File: src/rtl/stack_sequencer.sv
// Stack sequencer: turns decoded push/pop/call/ret ops into single-word memory transactions
// against a downward-growing stack held in external memory.
module stack_sequencer #(
   parameter logic [15:0] SP_TOP   = 16'h0100,
   parameter logic [15:0] SP_LIMIT = 16'h00FC
) (
   input  logic        clk_i,
   input  logic        rst_ni,
   input  logic        op_valid_i,
   input  logic [1:0]  op_code_i,
   input  logic [15:0] op_wdata_i,
   output logic        op_ready_o,
   output logic        mem_req_o,
   output logic        mem_we_o,
   output logic [15:0] mem_addr_o,
   output logic [15:0] mem_wdata_o,
   input  logic        mem_ack_i,
   input  logic [15:0] mem_rdata_i,
   output logic        done_o,
   output logic        rd_valid_o,
   output logic [15:0] rd_data_o,
   output logic [15:0] sp_o,
   output logic        overflow_o,
   output logic        underflow_o
);

   typedef enum logic [1:0] {
      StIdle = 2'd0,
      StWr   = 2'd1,
      StRd   = 2'd2
   } state_e;

   state_e      state_q, state_d;
   logic [15:0] sp_q, sp_d;
   logic        mem_req_q, mem_req_d;
   logic        mem_we_q, mem_we_d;
   logic [15:0] mem_addr_q, mem_addr_d;
   logic [15:0] mem_wdata_q, mem_wdata_d;
   logic [15:0] rd_data_q, rd_data_d;
   logic        done_q, done_d;
   logic        rd_valid_q, rd_valid_d;
   logic        overflow_q, overflow_d;
   logic        underflow_q, underflow_d;

   logic        accept;
   logic        is_pop;
   logic        stack_full;
   logic        stack_empty;

   assign op_ready_o  = (state_q == StIdle);
   assign accept      = op_valid_i && op_ready_o;
   // op_code bit 0 separates pop/ret from push/call; call/ret behave exactly like push/pop.
   assign is_pop      = op_code_i[0];
   assign stack_full  = (sp_q == SP_LIMIT);
   assign stack_empty = (sp_q == SP_TOP);

   always_comb begin
      state_d     = state_q;
      sp_d        = sp_q;
      mem_req_d   = mem_req_q;
      mem_we_d    = mem_we_q;
      mem_addr_d  = mem_addr_q;
      mem_wdata_d = mem_wdata_q;
      rd_data_d   = rd_data_q;
      done_d      = 1'b0;
      rd_valid_d  = 1'b0;
      overflow_d  = 1'b0;
      underflow_d = 1'b0;

      unique case (state_q)
         StIdle: begin
            if (accept) begin
               if (!is_pop) begin
                  if (stack_full) begin
                     overflow_d = 1'b1;
                  end else begin
                     state_d     = StWr;
                     mem_req_d   = 1'b1;
                     mem_we_d    = 1'b1;
                     mem_addr_d  = sp_q - 16'd1;
                     mem_wdata_d = op_wdata_i;
                  end
               end else begin
                  if (stack_empty) begin
                     underflow_d = 1'b1;
                  end else begin
                     state_d    = StRd;
                     mem_req_d  = 1'b1;
                     mem_we_d   = 1'b0;
                     mem_addr_d = sp_q;
                  end
               end
            end
         end
         StWr: begin
            if (mem_ack_i) begin
               state_d   = StIdle;
               mem_req_d = 1'b0;
               sp_d      = sp_q - 16'd1;
               done_d    = 1'b1;
            end
         end
         StRd: begin
            if (mem_ack_i) begin
               state_d    = StIdle;
               mem_req_d  = 1'b0;
               sp_d       = sp_q + 16'd1;
               rd_data_d  = mem_rdata_i;
               done_d     = 1'b1;
               rd_valid_d = 1'b1;
            end
         end
         default: begin
            state_d   = StIdle;
            mem_req_d = 1'b0;
         end
      endcase
   end

   // Reset abandons any in-flight transaction; a late ack then lands in idle and is ignored.
   always_ff @(posedge clk_i or negedge rst_ni) begin
      if (!rst_ni) begin
         state_q     <= StIdle;
         sp_q        <= SP_TOP;
         mem_req_q   <= 1'b0;
         mem_we_q    <= 1'b0;
         mem_addr_q  <= 16'h0000;
         mem_wdata_q <= 16'h0000;
         rd_data_q   <= 16'h0000;
         done_q      <= 1'b0;
         rd_valid_q  <= 1'b0;
         overflow_q  <= 1'b0;
         underflow_q <= 1'b0;
      end else begin
         state_q     <= state_d;
         sp_q        <= sp_d;
         mem_req_q   <= mem_req_d;
         mem_we_q    <= mem_we_d;
         mem_addr_q  <= mem_addr_d;
         mem_wdata_q <= mem_wdata_d;
         rd_data_q   <= rd_data_d;
         done_q      <= done_d;
         rd_valid_q  <= rd_valid_d;
         overflow_q  <= overflow_d;
         underflow_q <= underflow_d;
      end
   end

   assign mem_req_o   = mem_req_q;
   assign mem_we_o    = mem_we_q;
   assign mem_addr_o  = mem_addr_q;
   assign mem_wdata_o = mem_wdata_q;
   assign rd_data_o   = rd_data_q;
   assign sp_o        = sp_q;
   assign done_o      = done_q;
   assign rd_valid_o  = rd_valid_q;
   assign overflow_o  = overflow_q;
   assign underflow_o = underflow_q;

endmodule
File: config.mk
export PLATFORM = asap7
export DESIGN_NAME = stack_sequencer
export DESIGN_NICKNAME = d
export VERILOG_FILES = /design/src/rtl/stack_sequencer.sv
export SDC_FILE = /design/constraint.sdc
export NUM_CORES = 1
export LEC_CHECK = 0
export BUFFER_PORTS_ARGS = -buffer_cell BUFx2_ASAP7_75t_R
export CAP_MARGIN = 20
export CORE_MARGIN = 2.5
export CORE_UTILIZATION = 55
export CORNER = TC
export DETAILED_ROUTE_END_ITERATION = 8
export PLACE_DENSITY = 0.91
export SETUP_SLACK_MARGIN = 20.0
export SYNTH_ARGS = -nofsm -noshare
export SYNTH_HDL_FRONTEND = slang
export SYNTH_SLANG_ARGS = --single-unit
export TNS_END_PERCENT = 5
File: constraint.sdc
# times in ps, capacitances in fF
create_clock -name clk_i -period 315 [get_ports clk_i]
set_input_delay 47.25 -clock clk_i [delete_from_list [all_inputs] [get_ports clk_i]]
set_output_delay 47.25 -clock clk_i [all_outputs]
set_load 0.5 [all_outputs]
# [Word level (Yosys, flattened, before mapping)]
# Cells that the tools add are included.
[op_classes] add_sub_neg=2 eq_ne=12 n_mux=31 bitwise_logic=2 n_reduce_logical=9
[ops] cell="16-bit two-way mux" count=5
[ops] cell="16-bit one-hot mux with 2 select lines" count=1
[ops] cell="1-bit two-way mux" count=18
[ops] cell="16-bit by 1-bit adder with 16-bit output, second input constant" count=1
[ops] cell="16-bit by 8-bit == test with 1-bit output, second input constant" count=1
[ops] cell="16-bit by 9-bit == test with 1-bit output, second input constant" count=1
[ops] cell="16-bit by 1-bit subtractor with 16-bit output, second input constant" count=1
[ops] cell="4-bit AND reduction" count=3
[ops] cell="2-bit two-way mux" count=5
[ops] cell="2-bit != test, second input constant" count=4
[ops] cell="3-bit != test, second input constant" count=2
[ops] cell="2-bit by 1-bit != test with 1-bit output, second input constant" count=2
[ops] cell="2-bit one-hot mux with 2 select lines" count=1
[ops] cell="3-bit AND reduction" count=1
[ops] cell="2-bit by 1-bit == test with 1-bit output, second input constant" count=1
[ops] cell="2-bit == test, second input constant" count=1
[ops] cell="2-bit logical NOT" count=1
[ops] cell="1-bit inverter" count=2
[ops] cell="1-bit one-hot mux with 2 select lines" count=1
[ops] cell="2-bit AND reduction" count=1
[ops] cell="2-bit nonzero test" count=1
[ops] cell="2-bit OR reduction" count=1
[ops] cell="1-bit logical AND" count=1
[totals] reg_bits=72 inputBits=38 out_inout_bits=71 word_cells=67

# [Depth between registers and ports, before layout]
# Gate-level depths: netlist of the first run.
[depth] word_depth=5 mapped_depth=8 depth_no_buf=6

# [Worst setup path before layout of the first run]
# OpenSTA, ideal clock, no wires.
[synth_path] path_type="flip-flop to flip-flop" start="register sp_q[0] (netlist: sp_o[0])" end="register sp_q[13] (netlist: sp_o[13])" setup_ps=19.9 arrival_time_ps=278.5 required_ps=295.1 setup_slack_ps=16.6 path_stages_with_launch=7 n_path_buf=1 period_less_slack_ps=298.4 cell_sequence="DFFASRHQNx1 > BUFx2 > OR4x1 > OR5x1 > OA211x2 > NOR2x1 > OA211x2"
[synth_via] elab_chain_len=3 elab_cells_between_ends=5 classes_between="add/sub: 2; mux: 3"
[synth_rtl] item="start, declared" line_no="34" rtl="logic [15:0] sp_q, sp_d;"
[synth_rtl] item="start signal, assigned" line_no="136" rtl="sp_q <= sp_d;"
[synth_rtl] item="16-bit by 1-bit adder with 16-bit output / 16-bit by 1-bit subtractor with 16-bit output (equally long branches)" line_no="107, 99"
[synth_rtl] item="16-bit two-way mux (on tied branches)" line_no="104, 96"
[synth_rtl] item="16-bit one-hot mux with 2 select lines (*)" line_no="70" rtl="unique case (state_q)"
# Every way passes the cells marked *; elsewhere a longest branch is shown, timed or not. The select of a mux whose other input is x is not followed.
# A chain may end at the register's enable or synchronous reset.

# [Worst setup path in the final report of the first run]
[layout_path] start="register sp_q[3] (netlist: sp_o[3])" end="register mem_wdata_q[8] (netlist: mem_wdata_o[8])"
[layout_via] elab_chain_len=3
[layout_rtl] item="16-bit by 8-bit == test with 1-bit output" line_no="54" rtl="assign stack_full = (sp_q == SP_LIMIT);"
[layout_rtl] item="1-bit inverter (no line)"
[layout_rtl] item="4-bit AND reduction (no line)"
[layout_rtl] item="end signal, assigned" line_no="140" rtl="mem_wdata_q <= mem_wdata_d;"
[layout_rtl] item="end, declared" line_no="38" rtl="logic [15:0] mem_wdata_q, mem_wdata_d;"
# Every way passes these cells.

==> impl_metrics.py, run 1 <==
metrics = {
    "status": {
        "outcome": "finished clean",
    },
    "sta": {
        "fin_skew_ps": 7.46,
        "clock.fmax_mhz": 3250,
        "rsz0062_at_grt": "true",
        "period_share_pct": 97.7,
        "min_period_ps": 308,
        "fin_tns_setup_ps": 0,
        "worst_pin_slew_ps": 155,
        "setup_ws_ps": 7.12,
        "slew_violations": 0,
        "relSlewSlack_pct": 51.7,
        "hold_viol": 0,
        "finalSetupViolCount": 0,
    },
    "detailed_routing": {
        "via_per_inst": 6.73,
        "drt-initial-drc-count": 162,
        "finalWirelength_um": 1590,
        "wl_m2_um": 525,
        "drc_errors": 0,
        "firstDrtPassIters": 4,
        "route.m4.wl_um": 213,
        "ant_nets": 0,
        "wl_m3_um": 762,
        "routedWlPerCell_um": 2.19,
        "vias": 4903,
    },
    "clock_tree": {
        "cts-root-buf": "BUFx2",
        "htree_levels": 3,
        "cts_buffer_depth": 2,
        "cts_buffers": 9,
        "numClockSinks": 72,
        "tritoncts": "done",
        "clkLatencyLatePin_ps": 68,
        "cts.clk_slew.worst_paths_ps": 43,
    },
    "logic_synthesis": {
        "synth_warnings": 1,
        "yosys.area.top_type_share_pct": 44.0,
        "ys_top_cells_by_area": "DFFASRHQNx1, XNOR2x2, AO21x1, INVx1, NAND3x1",
        "synthFlopType": "DFFASRHQNx1",
        "yosysSeqAreaShare_pct": 44.0,
        "synth_common_cells": "INVx1, DFFASRHQNx1, AO21x1",
        "yosysTopAreaCell": "DFFASRHQNx1",
        "syn_inst": 432,
        "synth.avg_cell_area_um2": 0.143,
        "async_flop_share_pct": 100,
        "syn_area_um2": 62.0,
        "ys_seq_elements": 72,
        "synth_cell_type_count": 41,
        "synth.most_common_cell": "INVx1",
    },
    "hold_path": {
        "min_to": "rd_data_o[7]",
        "worstHoldPathCells": 3,
        "min_from": "mem_rdata_i[7]",
        "hp-class": "primary input to flop",
    },
    "grt": {
        "grt_max_degree": 43,
        "grt_overflow_total": 0,
        "grt_pass1_vias": 4518,
        "grt_usage_pct": 7.74,
        "grt_pass1_wl_um": 2440,
    },
    "critical_path": {
        "worst_ep_arrival_time_ps": 373,
        "cp_max_fo": 32,
        "r2r_end": "mem_wdata_o[8]",
        "cp-end-kind": "flop",
        "start_kind": "flop",
        "timing.rr.start": "sp_o[3]",
        "worstRegToRegCells": 6,
        "cp_data_required_time_ps": 380,
        "critPathKind": "flop to flop",
        "reg2reg_setup_slack_ps": 7,
    },
    "cells_and_area": {
        "area_growth_pct": 26.6,
        "stdcell_count": 729,
        "drive_gt1_share_pct": 40.9,
        "diodes": 0,
        "nets": 686,
    },
    "placed_design": {
        "io_buffers": 107,
        "gp_congestion": 0.533,
        "dp.cells": 686,
        "dpl.hpwl_um": 1170,
        "post-place-ws_ps": 3.96,
    },
    "pwr": {
        "vdd_drop_max_mv": 8.66,
        "powerDensity_nw_per_um2": 15300,
        "p_leak_nw": 58.6,
    },
    "floorplanning": {
        "fp.dieArea_um2": 244,
        "pin_count": 109,
        "die-width_um": 15.6,
        "core_area_um2": 108,
        "core.rowCount": 38,
        "die_h_um": 15.6,
        "start_util_pct": 57.4,
    },
    "run": {
        "maxCapViolations": 0,
    },
}
sequential cells by signal, indices dropped and copies added (netlist names):
| signal | flops |
|---|---|
| sp_o | 16 |
| state_q | 2 |
| done_o | 1 |
| mem_we_o | 1 |
| mem_addr_o | 16 |
| mem_wdata_o | 16 |
| mem_req_o | 1 |
| overflow_o | 1 |
| underflow_o | 1 |
| rd_data_o | 16 |
| rd_valid_o | 1 |
worst max-delay path: stages (launching register included):
cell and delay (ps):
DFFASRHQNx1 82, AND5x2 45, AND2x4 27, AO32x1 34
BUFx10 31, OR3x1 36, OA211x2 36
what timing repair did:
item	4_1_cts	5_1_grt
pin swaps	4	1
cloned	0	0
endpoints found under the setup margin	35	41
endpoints found under the hold margin	29	0
setup buffers	9	2
hold buffers	16	0
gates resized for setup	4	0
metrics by stage:
step           util [%]  hold WS [ps]  instance area [µm²]  power, mW
2_1_floorplan         -          20.6                 65.1      0.835
3_3_place_gp       69.0          68.2                 74.6       1.00
3_5_place_dp       69.0          69.6                 74.6       1.01
4_1_cts            72.5          6.53                 78.3       1.20
5_1_grt            72.6          3.10                 78.5       1.24
6_report           72.6          8.74                 78.5       1.20
worst max-delay path by stage:
stage,depth (start not counted),from,to
after global placement,4,state_q[0],mem_wdata_o[13]
final,6,sp_o[3],mem_wdata_o[8]
after CTS,6,sp_o[3],mem_wdata_o[2]
after global routing,6,sp_o[3],mem_wdata_o[0]
after detailed placement,4,state_q[0],mem_wdata_o[7]
after floorplan,7,sp_o[12],mem_wdata_o[11]
area by class of cell:
class,instances,area (µm²)
fill,503,29.6
sequential,72,27.3
timing repair buffer,165,12.9
tie,72,3.15
inverter,79,3.48
clock inverter,6,0.816
clock buffer,10,0.860
multi-input combinational,249,27.7
tap,76,2.22
where the power goes:
part           internal [mW]  total, mW  switching, mW
registers              0.386      0.458         0.0712
logic                  0.308      0.574          0.266
clock network         0.0539      0.165          0.111
layer usage:
metal | track usage, % | vias up
M3 | 15.1 | 438
M2 | 16.6 | 2598
M6 | 0 | 0
M7 | 0 | -
M1 | - | 1798
M4 | 2.70 | 67
M5 | 3.37 | 2
placed cells by master (no fill, tap or decap), types with 3 or more instances in the layout:
cell / instances
BUFx2: 132
INVx1: 77
DFFASRHQNx1: 72
TIEHIx1: 72
AO21x1: 39
BUFx3: 39
XNOR2x2: 29
OR3x1: 23
AND3x1: 22
NOR2x1: 19
OA211x2: 19
NAND3x1: 17
AND2x2: 11
OA21x2: 11
OR4x1: 8
AND4x1: 8
NAND2x1: 7
AND5x1: 5
AO32x1: 5
AND4x2: 3
OR5x1: 3
OAI21x1: 3
AOI21x1: 3
BUFx10: 3
kinds of logic after synthesis:
| group | Yosys count | share of synthesized area (%) |
|---|---|---|
| simple gates | 134 | 22.9 |
| buf+inv | 110 | 11.2 |
| compound gates | 83 | 13.6 |
| flops | 72 | 44.0 |
| xor+xnor | 31 | 8.02 |
| fa+ha+maj | 1 | 0.212 |
| other cells | 1 | 0.0706 |
Power figures use the tool's default switching activity.
==> run 2: changes to the inputs <==
--- a/config.mk
+++ b/config.mk
@@ -5,13 +5,13 @@
 export SDC_FILE = /design/constraint.sdc
 export NUM_CORES = 1
 export LEC_CHECK = 0
-export BUFFER_PORTS_ARGS = -buffer_cell BUFx2_ASAP7_75t_R
 export CAP_MARGIN = 20
 export CORE_MARGIN = 2.5
-export CORE_UTILIZATION = 55
+export CORE_UTILIZATION = 63
 export CORNER = TC
 export DETAILED_ROUTE_END_ITERATION = 8
-export PLACE_DENSITY = 0.91
+export DONT_BUFFER_PORTS = 1
+export PLACE_DENSITY = 0.86
 export SETUP_SLACK_MARGIN = 20.0
 export SYNTH_ARGS = -nofsm -noshare
 export SYNTH_HDL_FRONTEND = slang
==> run 2 against run 1 <==
  * Clock skew down 1.4 ps
  * Register-to-register slack better by 3 ps
  * Routed wire length down 7.0%
  * Clock-buffer cell count up 1
  * Total power down 5.4%
==> impl_metrics.py, run 2 (synthesis results as in run 1) <==
metrics = {
    "status": {
        "outcome": "finished clean",
    },
    "detailed_routing": {
        "drc_errors": 0,
        "routedWlPerCell_um": 2.29,
        "ant_nets": 0,
        "drt-initial-drc-count": 116,
        "finalWirelength_um": 1480,
        "vias": 4551,
        "firstDrtPassIters": 4,
        "via_per_inst": 7.04,
    },
    "pwr": {
        "vdd_drop_max_mv": 6.40,
        "p_comb_share_pct": 44.6,
        "report.power.total_mw": 1.13,
        "powerDensity_nw_per_um2": 15600,
        "power_frac_clock_pct": 14.8,
        "p_leak_nw": 53.7,
        "switching_power_mw": 0.423,
        "p_seq_share_pct": 40.6,
        "internal-power_mw": 0.709,
        "switching_share_pct": 37.4,
    },
    "clock_tree": {
        "numClockSinks": 72,
        "htree_levels": 3,
        "tritoncts": "done",
        "cts_buffers": 9,
        "cts.clk_slew.worst_paths_ps": 39,
        "cts-root-buf": "BUFx2",
        "cts_buffer_depth": 2,
        "clkLatencyLatePin_ps": 66,
    },
    "critical_path": {
        "critPathMaxStageDelay_ps": 81,
        "path_cells": "BUFx3, OR4x1, OR3x1, OR2x4, AO21x1, XNOR2x2",
        "cp_max_fo": 5,
        "cp-end-kind": "flop",
        "cp_data_required_time_ps": 364,
        "critPathKind": "flop to flop",
        "worst_ep_arrival_time_ps": 354,
        "start_kind": "flop",
        "cp_slowest_cell": "DFFASRHQNx1",
    },
    "sta": {
        "finalSetupViolCount": 0,
        "worst_pin_slew_ps": 120,
        "clock.fmax_mhz": 3280,
        "fin_tns_setup_ps": 0,
        "min_period_ps": 305,
        "slew_violations": 0,
        "period_share_pct": 96.7,
        "hold_viol": 0,
        "relSlewSlack_pct": 62.4,
        "rsz0062_at_grt": "true",
        "fin_skew_ps": 6.02,
    },
    "floorplanning": {
        "pin_count": 109,
        "die_h_um": 14.9,
        "fp.dieArea_um2": 223,
        "start_util_pct": 66.7,
        "core.rowCount": 35,
        "die-width_um": 14.9,
        "core_area_um2": 92.9,
    },
    "cells_and_area": {
        "nFillCells": 428,
        "drive_gt1_share_pct": 33.0,
        "final_common_cell": "INVx1",
        "nets": 609,
        "diodes": 0,
        "area_growth_pct": 17.5,
        "layout_common_cells": "INVx1, DFFASRHQNx1, TIEHIx1, BUFx3, BUFx2",
    },
    "grt": {
        "grt_pass1_vias": 4214,
        "grt_overflow_total": 0,
        "grt_max_degree": 73,
        "grt_usage_pct": 7.70,
        "grt_pass1_wl_um": 2230,
    },
    "hold_path": {
        "hp-class": "primary input to flop",
    },
    "placed_design": {
        "io_buffers": 0,
        "dpl.hpwl_um": 1080,
        "gp_congestion": 0.551,
    },
    "run": {
        "maxCapViolations": 0,
    },
}
[run 2: cell count changes in the layout (fill, tap and decap cells not counted), sizes merged]
cell	before	now
CKINVDC	1	0
BUF	175	99
[run 2: power by group through the flow]
stage                     Clock, mW  Combinational [mW]  Sequential, mW
after global placement            0               0.420           0.470
after CTS                     0.168               0.500           0.459
after global routing          0.178               0.533           0.466
final                         0.168               0.505           0.460
after floorplan                   0               0.380           0.456
after detailed placement          0               0.427           0.473
[run 2: per-stage QoR]
step / hold WS [ps] / utilization, % / instance area [µm²] / worst slack, ps / cells
floorplan: 20.6 / - / 65.1 / 18.4 / 503
detailed placement: 28.4 / 71.6 / 66.5 / 8.22 / 573
global route: 0.0734 / 78.4 / 72.8 / 5.26 / 646
finish: 5.88 / 78.4 / 72.8 / 10.4 / 646
global placement: 28.3 / 71.6 / 66.5 / 13.4 / 573
CTS: 1.78 / 77.8 / 72.3 / 15.1 / 640
[run 2: timing repair]
action	CTS	global route
hold buffers	34	2
pin swaps	8	0
cloned	4	0
hold endpoints to repair	89	8
setup buffers	13	4
setup endpoints to repair	37	48
[run 2: cell type report]
type	instances	area [µm²]	area share, %
clock inverters	5	0.452	0.621
inverters	79	3.47	4.76
multi-input cells	249	27.7	38.1
clock buffers	11	1.06	1.46
repair buffers	88	7.63	10.5
well taps	70	2.04	2.80
flip-flops and latches	72	27.3	37.5
tie cells	72	3.15	4.32
[run 2: final timing paths]
path                       slack (ps)        endpoint           start  depth (start not counted)
max reg2reg                        10         sp_o[5]         sp_o[0]                          6
min in group asynchronous          14  mem_wdata_o[2]          rst_ni                          3
max in group asynchronous         231         sp_o[8]          rst_ni                          3
max                                10         sp_o[5]         sp_o[0]                          6
min reg2reg                        67  mem_addr_o[10]  mem_addr_o[10]                          2
min                                 6   mem_addr_o[0]    op_code_i[0]                          2
[run 2: worst max-delay path: cells and delay by family, from the launching register on]
kind            cells  cell delay [ps]
simple gates        3              126
flops               1               81
buf+inv             1               29
xor+xnor            1               28
compound gates      1               22
[run 2: layer usage]
layer  wire length (µm)  global-route usage [%]
M2                  448                    15.0
M3                  728                    15.6
M4                  196                    3.19
M5                  109                    3.88
M6                    0                       0
M7                    0                       0
